<file path="src/rtl/fetch_grant_scheduler.sv">
// fetch_grant_scheduler: dual-slot round-robin warp fetch grants gated by per-warp I-Buffer credits
module fetch_grant_scheduler #(
  parameter int NUM_WARPS = 8,
  parameter int IB_DEPTH = 2
) (
  input  logic                 clk,
  input  logic                 rst_n,
  input  logic [NUM_WARPS-1:0] Warp_Active,
  input  logic                 Fetch_Stall,
  input  logic [NUM_WARPS-1:0] Flush,
  input  logic [NUM_WARPS-1:0] IB_Pop,
  output logic [NUM_WARPS-1:0] GRT_raw_1_RR_IF,
  output logic [NUM_WARPS-1:0] GRT_raw_2_RR_IF,
  output logic                 Credit_Err
);
  localparam int CW = $clog2(IB_DEPTH + 1);
  localparam int PW = $clog2(NUM_WARPS);
  localparam logic [CW-1:0] FULL = CW'(IB_DEPTH);
  logic [PW-1:0] ptr_q, ptr_d, idx, i0, i1;
  logic f0, f1, err_q, err_d;
  logic [CW-1:0] cred_q [NUM_WARPS];
  logic [CW-1:0] cred_d [NUM_WARPS];
  logic [NUM_WARPS-1:0] elig, full, g0, g1, gnt;
  // A warp can be fetched only if active, not being flushed, holding a credit, and fetch is not stalled
  always_comb
    for (int i = 0; i < NUM_WARPS; i++) begin
      full[i] = cred_q[i] == FULL;
      elig[i] = Warp_Active[i] & ~Flush[i] & (cred_q[i] != '0) & ~Fetch_Stall;
    end
  // Scan from ptr: first eligible warp is slot 0, the next one after it is slot 1
  always_comb begin
    f0 = 1'b0;
    f1 = 1'b0;
    i0 = '0;
    i1 = '0;
    idx = '0;
    for (int k = 0; k < NUM_WARPS; k++) begin
      idx = ptr_q + PW'(k);
      if (elig[idx] && !f0) begin
        f0 = 1'b1;
        i0 = idx;
      end else if (elig[idx] && !f1) begin
        f1 = 1'b1;
        i1 = idx;
      end
    end
    g0 = f0 ? NUM_WARPS'(1) << i0 : '0;
    g1 = f1 ? NUM_WARPS'(1) << i1 : '0;
    gnt = g0 | g1;
    ptr_d = f1 ? i1 + PW'(1) : f0 ? i0 + PW'(1) : ptr_q;
  end
  assign GRT_raw_1_RR_IF = rst_n ? g0 : '0;
  assign GRT_raw_2_RR_IF = rst_n ? g1 : '0;
  assign Credit_Err = err_q;
  // Flush refills a warp's credit; otherwise grants consume and pops return one, saturating at full
  always_comb begin
    for (int i = 0; i < NUM_WARPS; i++)
      cred_d[i] = Flush[i] ? FULL :
                  (gnt[i] && !IB_Pop[i]) ? cred_q[i] - CW'(1) :
                  (IB_Pop[i] && !gnt[i] && !full[i]) ? cred_q[i] + CW'(1) : cred_q[i];
    err_d = err_q | (|(IB_Pop & ~Flush & ~gnt & full));
  end
  // State registers with synchronous active-low reset
  always_ff @(posedge clk)
    if (!rst_n) begin
      ptr_q <= '0;
      err_q <= 1'b0;
      for (int i = 0; i < NUM_WARPS; i++) cred_q[i] <= FULL;
    end else begin
      ptr_q <= ptr_d;
      err_q <= err_d;
      for (int i = 0; i < NUM_WARPS; i++) cred_q[i] <= cred_d[i];
    end
endmodule

</file>
<file path="config.mk">
export PLATFORM = ihp-sg13g2
export DESIGN_NAME = fetch_grant_scheduler
export DESIGN_NICKNAME = d
export VERILOG_FILES = /design/src/rtl/fetch_grant_scheduler.sv
export SDC_FILE = /design/constraint.sdc
export NUM_CORES = 1
export LEC_CHECK = 0
export ABC_AREA = 1
export ABC_CLOCK_PERIOD_IN_PS = 2650
export BUFFER_PORTS_ARGS = -buffer_cell sg13g2_buf_2
export CELL_PAD_IN_SITES_DETAIL_PLACEMENT = 1
export CELL_PAD_IN_SITES_GLOBAL_PLACEMENT = 2
export CORE_MARGIN = 18
export CORE_UTILIZATION = 34
export DETAILED_ROUTE_END_ITERATION = 6
export GPL_ROUTABILITY_DRIVEN = 1
export GPL_TIMING_DRIVEN = 1
export PLACE_DENSITY_LB_ADDON = 0.1
export SETUP_SLACK_MARGIN = 0.05
export SYNTH_ARGS = -nofsm -noshare
export SYNTH_HDL_FRONTEND = slang
export SYNTH_SLANG_ARGS = --single-unit
</file>
<file path="constraint.sdc">
create_clock -name clk -period 2.65 [get_ports clk]
set_input_delay 0.1325 -clock clk [delete_from_list [all_inputs] [get_ports clk]]
set_output_delay 0.1325 -clock clk [all_outputs]
set_load 0.02 [all_outputs]
</file>
==> impl_metrics.ini, run 1 <==
[status]
status = completed

[cts]
cts_sinks = 20
cts-root-to-sink-buffers = 2
clkSlewWorstSetupHoldPaths_ns = 0.05
ctsHtreeMaxLevel = 2
tritoncts = built
clock_tree.root_cell = sg13g2_buf_4
numCtsBuffers = 5
insertion_delay_ns = 0.19
hold_buffers = 0

[route]
detailedRoute.firstPassIterationCount = 4
drt.antenna.violating_nets = 0
dr_total_vias = 3448
routed_wirelength_mm = 14.3
dr_wl_metal3_mm = 5.73
metal2Wirelength_mm = 8.06
routed-wl-metal4_um = 497
detail_route.wl_per_cell_um = 22.8
drt_drc_violations_left = 0
detail_route.vias_per_cell = 5.51
detail_route.iter0.violations = 176

[timing]
rsz0062_at_grt = yes
skew_ns = 0.00759
worst_slew_margin_rel_pct = 91.9
fin_crit_ns = 2.50
tightest_slew_ns = 0.204
final_cycle_share_pct = 94.4
maxSlewViolCount = 0
drv_fanout = 0
finalSetupViolCount = 0
fmax_mhz = 400
number_of_failing_hold_endpoints_at_the_final_stage = 0

[setup_path]
crit_fanout = 5
worstSetupStartpointType = flip-flop
crit_type = reg2reg
critPathArrivalTime_ns = 2.57
endpoint_kind = flip-flop
cp_data_required_time_ns = 2.72

[global_route]
wire_length_of_the_first_global_routing_pass_mm = 20.9
grt_max_degree = 9
grt_antenna_before_repair = 0
via_count_of_the_first_global_routing_pass = 3416
grt_use_total_pct = 7.65
globalRouteOverflowTotal = 0

[floorplanning]
initial_core_util_pct = 35.5
core_region_area_mm2 = 0.0133
die_height_um = 154
die_x_um = 154
die_area_mm2 = 0.0237
io_pins = 44
placementRows = 30
floorplan.tapcells = 0

[hold_path]
hold_path_class = in2reg

[logic_synthesis]
ys.warnings.count = 1
synth_sequential_area_ratio_pct = 20.7
postSynthRegisterBits = 20
syn-cell-area_mm2 = 0.00473
ranking_of_synthesized_cells_by_area = sg13g2_dfrbpq_1 (21%), sg13g2_nand2_1 (18%), sg13g2_nand3_1 (14%), sg13g2_nor2_1 (10%), sg13g2_inv_1 (6.4%)
yosys_most_used_dff = sg13g2_dfrbpq_1
area_share_of_the_largest_cell_type_after_synthesis_pct = 20.7
yosysTopAreaCell = sg13g2_dfrbpq_1
netlist-cell-type-count = 30
netlist_top_cells_count = sg13g2_nand2_1 (115), sg13g2_nand3_1 (75), sg13g2_nor2_1 (66), sg13g2_inv_1 (56), sg13g2_dfrbpq_1 (20)
synth_area_per_cell_um2 = 10.1
postSynthCellCount = 469
synth_most_common_cell = sg13g2_nand2_1

[placement]
number_of_port_buffers = 43
hpwl_mm = 11.2
placed_inst_area_mm2 = 0.00534
routabilityCongestion = 0.503

[flow_run]
timing.max_cap.violations = 0

[cells_and_area]
area_delta_synth_final_pct = 31.9
layout.area.seq_um2 = 992
finalNetCount = 655
final_layout_size_suffix_gt1_share_pct = 25.4
n_diodes = 0
finish.instance_area_mm2 = 0.00624
nFillCells = 1132
multi_input_area_mm2 = 0.00350
-- per-stage QoR --
stage | setup WS (ns) | hold slack, ns | std cells | setup TNS (ns) | utilization (%)
detailed placement | -0.135 | 0.317 | 549 | -0.936 | 40.1
CTS | 0.0546 | 0.132 | 563 | 0 | 41.3
floorplan | 0.319 | 0.222 | 488 | 0 | -
global route | -0.106 | 0.140 | 626 | -1.42 | 46.8
finish | 0.149 | 0.133 | 626 | 0 | 46.8
global placement | -0.0706 | 0.313 | 549 | -0.101 | 40.1
-- routing by layer --
metal / vias to the layer above / track usage [%] / share of wire (%)
Metal3: 69 / 11.6 / 40
Metal1: 1817 / - / -
Metal4: 0 / 0 / 3.5
Metal2: 1562 / 20.0 / 56
Metal5: - / 0 / 0
-- timing repair --
item / in CTS / in global routing
setup endpoints to repair: 32 / 34
pin swaps: 6 / 59
setup buffers: 9 / 63
gates resized for setup: 9 / 71
-- layout by cell type, fill, tap and decap left out, drive strengths merged, types with 4 or more instances in the layout --
master	Yosys	routed
nor2	71	71
nand2b	16	16
buf	9	147
inv	58	58
xnor2	7	7
nor3	12	12
o21ai	15	15
nor2b	8	8
a22oi	4	4
nand2	134	134
nand3	75	75
a21oi	19	19
dfrbpq	20	20
tiehi	1	20
nand4	7	7
-- sequential cells by signal, indices dropped and copies added, names as in the netlist --
register / flops
cred_q: 16
ptr_q: 3
Credit_Err: 1
-- critical path, cell delays in order, from the launching register on --
cell	delay [ns]
sg13g2_dfrbpq_2	0.22
sg13g2_xor2_1	0.13
sg13g2_buf_2	0.12
sg13g2_nand3_1	0.13
sg13g2_nand2_2	0.06
sg13g2_nor2_2	0.04
sg13g2_nor2_2	0.10
sg13g2_nand3_1	0.11
sg13g2_buf_4	0.11
sg13g2_nor2_2	0.08
sg13g2_nand2_2	0.09
sg13g2_buf_1	0.10
sg13g2_buf_1	0.09
sg13g2_nand2_1	0.04
sg13g2_nand2_1	0.06
sg13g2_nand2_1	0.04
sg13g2_nand2_1	0.05
sg13g2_nand2_1	0.05
sg13g2_nand2_2	0.11
sg13g2_nand2_1	0.08
sg13g2_nand3b_1	0.11
sg13g2_buf_2	0.10
sg13g2_nand4_1	0.13
sg13g2_nand2_1	0.09
sg13g2_nand2_1	0.07
sg13g2_a21oi_2	0.08
-- area by class of cell --
cell class / count / share of cell area [%]
clock buffer: 5 / 1.16
tie: 20 / 2.33
timing repair buffer: 142 / 19.0
multi-input combinational: 381 / 56.1
sequential: 20 / 15.9
inverter: 58 / 5.47
-- worst paths after layout --
| kind | startpoint | to | slack, ns | cells past startpoint |
|---|---|---|---|---|
| min reg2reg | cred_q[0][1]$_SDFFE_PP1P_ | cred_q[0][1]$_SDFFE_PP1P_ | 0.33 | 2 |
| max | ptr_q[0]$_SDFFE_PN0P_ | cred_q[1][0]$_SDFFE_PP0P_ | 0.15 | 25 |
| max reg2reg | ptr_q[0]$_SDFFE_PN0P_ | cred_q[1][0]$_SDFFE_PP0P_ | 0.15 | 25 |
| min | rst_n | Credit_Err$_SDFF_PN0_ | 0.13 | 2 |
-- cells by family after synthesis --
| family | Yosys count | synth area share, % |
|---|---|---|
| flip-flops | 20 | 20.7 |
| other | 1 | 0.153 |
| AO/OA/AOI/OAI | 41 | 8.51 |
| buffers and inverters | 67 | 9.13 |
| XOR/XNOR | 10 | 3.07 |
| AND/OR/NAND/NOR | 330 | 58.4 |
Power of run 1 is left out: the tool's default activity adds up to more than one toggle a clock period on the data nets, which glitch-free logic cannot reach.
==> run 2: changes to the inputs <==
ABC_AREA = default   (was 1)
CORE_UTILIZATION = 38   (was 34)
==> run 2 against run 1 <==
The run now ends with setup timing unresolved. Area after synthesis increased by 43%. Sequential share of layout area decreased by 5.6 points. Synthesized cell count increased by 16%. Via count increased by 53%. Register-to-register slack got worse by 0.38 ns. Non-clock buffer count increased by 165. Utilization increased by 7.5 points. Worst hold slack got worse by 0.040 ns. Wire length increased by 71%.
==> impl_metrics.ini, run 2 <==
[setup_path]
endpoint_kind = flip-flop
worst_path_most_repeated_cell = sg13g2_buf_1
worstSetupStartpointType = flip-flop
timing.critical_path.slowest_stage_cell = sg13g2_or4_1
worst_r2r_path_depth = 20
critical_path_buf_inv_count = 6
biggest_cell_delay_along_the_critical_path_ns = 0.33
cpLargestDelayFamily = simple AND/OR/NAND/NOR gates
worstPathCellList = nor2b_2 > buf_2 > nand3_1 > buf_4 > a21oi_2 > or4_1 > buf_8 > buf_1 > nor4_2 > a221oi_1 > o21ai_1 > and4_1 > a21oi_2 > buf_1 > buf_1 > and3_1 > a22oi_1 > mux2_1 > xnor2_1 > or3_1
worst_case_register_to_register_setup_slack_ns = -0.23
cp_data_required_time_ns = 2.72
crit_type = reg2reg
timing.rr.start = ptr_q[1]$_SDFFE_PN0P_
critical_path_depth = 20
critPathCapture = cred_q[0][3]$_SDFFE_PP1P_
worst_setup_path_startpoint = ptr_q[1]$_SDFFE_PN0P_
crit_fanout = 7
critPathArrivalTime_ns = 2.96
rr_endpoint = cred_q[0][3]$_SDFFE_PP1P_

[route]
detailedRoute.firstPassIterationCount = 4
detail_route.iter0.violations = 388
detail_route.wl_per_cell_um = 29.5
metal2Wirelength_mm = 13.7
dr_total_vias = 5289
drt_drc_violations_left = 0
drt.antenna.violating_nets = 0
dr_wl_metal3_mm = 9.14
routed_wirelength_mm = 24.5
detail_route.vias_per_cell = 6.37
routed-wl-metal4_mm = 1.59

[placement]
place_inst = 717
number_of_port_buffers = 43
pre_cts_ws_ns = -0.161
hpwl_mm = 17.5
placed_inst_area_mm2 = 0.00791
routabilityCongestion = 0.503

[cts]
cts_sinks = 20
tritoncts = built
clock_tree.root_cell = sg13g2_buf_4
hold_buffers = 0
cts-root-to-sink-buffers = 2
numCtsBuffers = 5
clkSlewWorstSetupHoldPaths_ns = 0.04
ctsHtreeMaxLevel = 2
insertion_delay_ns = 0.19

[logic_synthesis]
netlist-cell-type-count = 39
postSynthRegisterBits = 20
yosys_most_used_dff = sg13g2_dfrbpq_1
netlist_top_cells_count = sg13g2_nor2_1 (48), sg13g2_a21oi_1 (42), sg13g2_nand2_1 (42), sg13g2_nand3_1 (41), sg13g2_o21ai_1 (32)
syn-cell-area_mm2 = 0.00677
ys.warnings.count = 1
synth_most_common_cell = sg13g2_nor2_1
ranking_of_synthesized_cells_by_area = sg13g2_dfrbpq_1 (14%), sg13g2_mux2_1 (6.4%), sg13g2_a21oi_1 (5.6%), sg13g2_nand3_1 (5.5%), sg13g2_nor2_1 (5.1%)
postSynthCellCount = 546
synth_area_per_cell_um2 = 12.4
yosysTopAreaCell = sg13g2_dfrbpq_1
area_share_of_the_largest_cell_type_after_synthesis_pct = 14.5
synth_sequential_area_ratio_pct = 14.5

[timing]
finalSetupViolCount = 32
skew_ns = 0.00372
worst_slew_margin_rel_pct = 86.4
final_critical_path_setup_slack_ns = -0.231
fin_crit_ns = 2.88
drv_fanout = 0
final_cycle_share_pct = 109
fmax_mhz = 347
maxSlewViolCount = 0
rsz0062_at_grt = yes
number_of_failing_hold_endpoints_at_the_final_stage = 0
tightest_slew_ns = 0.342

[cells_and_area]
finalNetCount = 859
layoutNonFillerInstCount = 830
layout.cells.most_common = sg13g2_buf_1
finish.instance_area_mm2 = 0.00955
final_layout_size_suffix_gt1_share_pct = 27.2
largest_register_ffs = 16
n_diodes = 0
layout.area.seq_um2 = 983
multi_input_area_mm2 = 0.00540
regMostFlops = cred_q
area_delta_synth_final_pct = 41.2
final_cell_mix = sg13g2_buf_1 (181), sg13g2_buf_2 (99), sg13g2_nand3_1 (41), sg13g2_nor2_1 (41)
nFillCells = 1388

[status]
violated_checks = setup timing
status = complete, but fails checks

[flow_run]
timing.max_cap.violations = 0

[floorplanning]
placementRows = 35
floorplan.tapcells = 0
initial_core_util_pct = 38.5
die_x_um = 169
io_pins = 44
die_height_um = 169
die_area_mm2 = 0.0287
core_region_area_mm2 = 0.0176

[global_route]
grt_use_total_pct = 10.1
grt_max_degree = 9
globalRouteOverflowTotal = 0
grt_antenna_before_repair = 0
wire_length_of_the_first_global_routing_pass_mm = 33.3
via_count_of_the_first_global_routing_pass = 4879

[hold_path]
hold_path_class = in2reg
min-delay-start = Flush[4]
-- run 2: changes by cell type after synthesis, moves of 22 or more --
| cell | previous run | this run |
|---|---|---|
| sg13g2_nand2_1 | 115 | 42 |
| sg13g2_inv_1 | 56 | 13 |
| sg13g2_nand3_1 | 75 | 41 |
| sg13g2_mux2_1 | 0 | 24 |
| sg13g2_and2_1 | 1 | 23 |
| sg13g2_a21oi_1 | 17 | 42 |
-- run 2: per-stage QoR --
stage | TNS, ns | hold slack (ns) | utilization, %
6_report | -4.73 | 0.0929 | 54.3
5_1_grt | -10.95 | 0.0835 | 54.3
4_1_cts | -0.300 | 0.0851 | 48.2
3_5_place_dp | -1.82 | 0.289 | 44.9
3_3_place_gp | -0.605 | 0.282 | 44.9
2_1_floorplan | 0 | 0.189 | -
-- run 2: cells by family after synthesis --
kind of cell,share of synthesized area (%)
simple gates,40.2
mux,10.4
buf+inv,10.3
other cells,0.107
flops,14.5
compound gates,19.8
xor+xnor,4.72
-- run 2: cell type report --
type / count / area share [%]
inverter: 14 / 0.949
multi-input combinational: 464 / 56.6
timing repair buffer: 307 / 29.9
tie: 20 / 1.52
sequential: 20 / 10.3
clock buffer: 5 / 0.760
-- run 2: worst min-delay path by stage --
stage | endpoint | slack (ns) | cells past startpoint
floorplan | cred_q[1][4]$_SDFFE_PP0P_ | 0.19 | 1
global placement | cred_q[1][4]$_SDFFE_PP0P_ | 0.28 | 2
detailed placement | cred_q[1][6]$_SDFFE_PP0P_ | 0.29 | 2
CTS | cred_q[1][6]$_SDFFE_PP0P_ | 0.09 | 2
global route | cred_q[1][6]$_SDFFE_PP0P_ | 0.08 | 2
finish | cred_q[1][0]$_SDFFE_PP0P_ | 0.09 | 2
-- run 2: metal layers --
layer	vias up	GRT usage [%]	part of all wire [%]
Metal1	2524	-	-
Metal2	2536	27.5	56
Metal3	226	14.0	37
Metal4	3	0.431	6.5
Metal5	-	0	0.11
-- run 2: timing repair --
action | 4_1_cts | 5_1_grt
gates resized for setup | 30 | 97
setup buffers | 42 | 69
endpoints found under the setup margin | 35 | 35
pin swaps | 38 | 58
Power of run 2 is left out for the same reason.
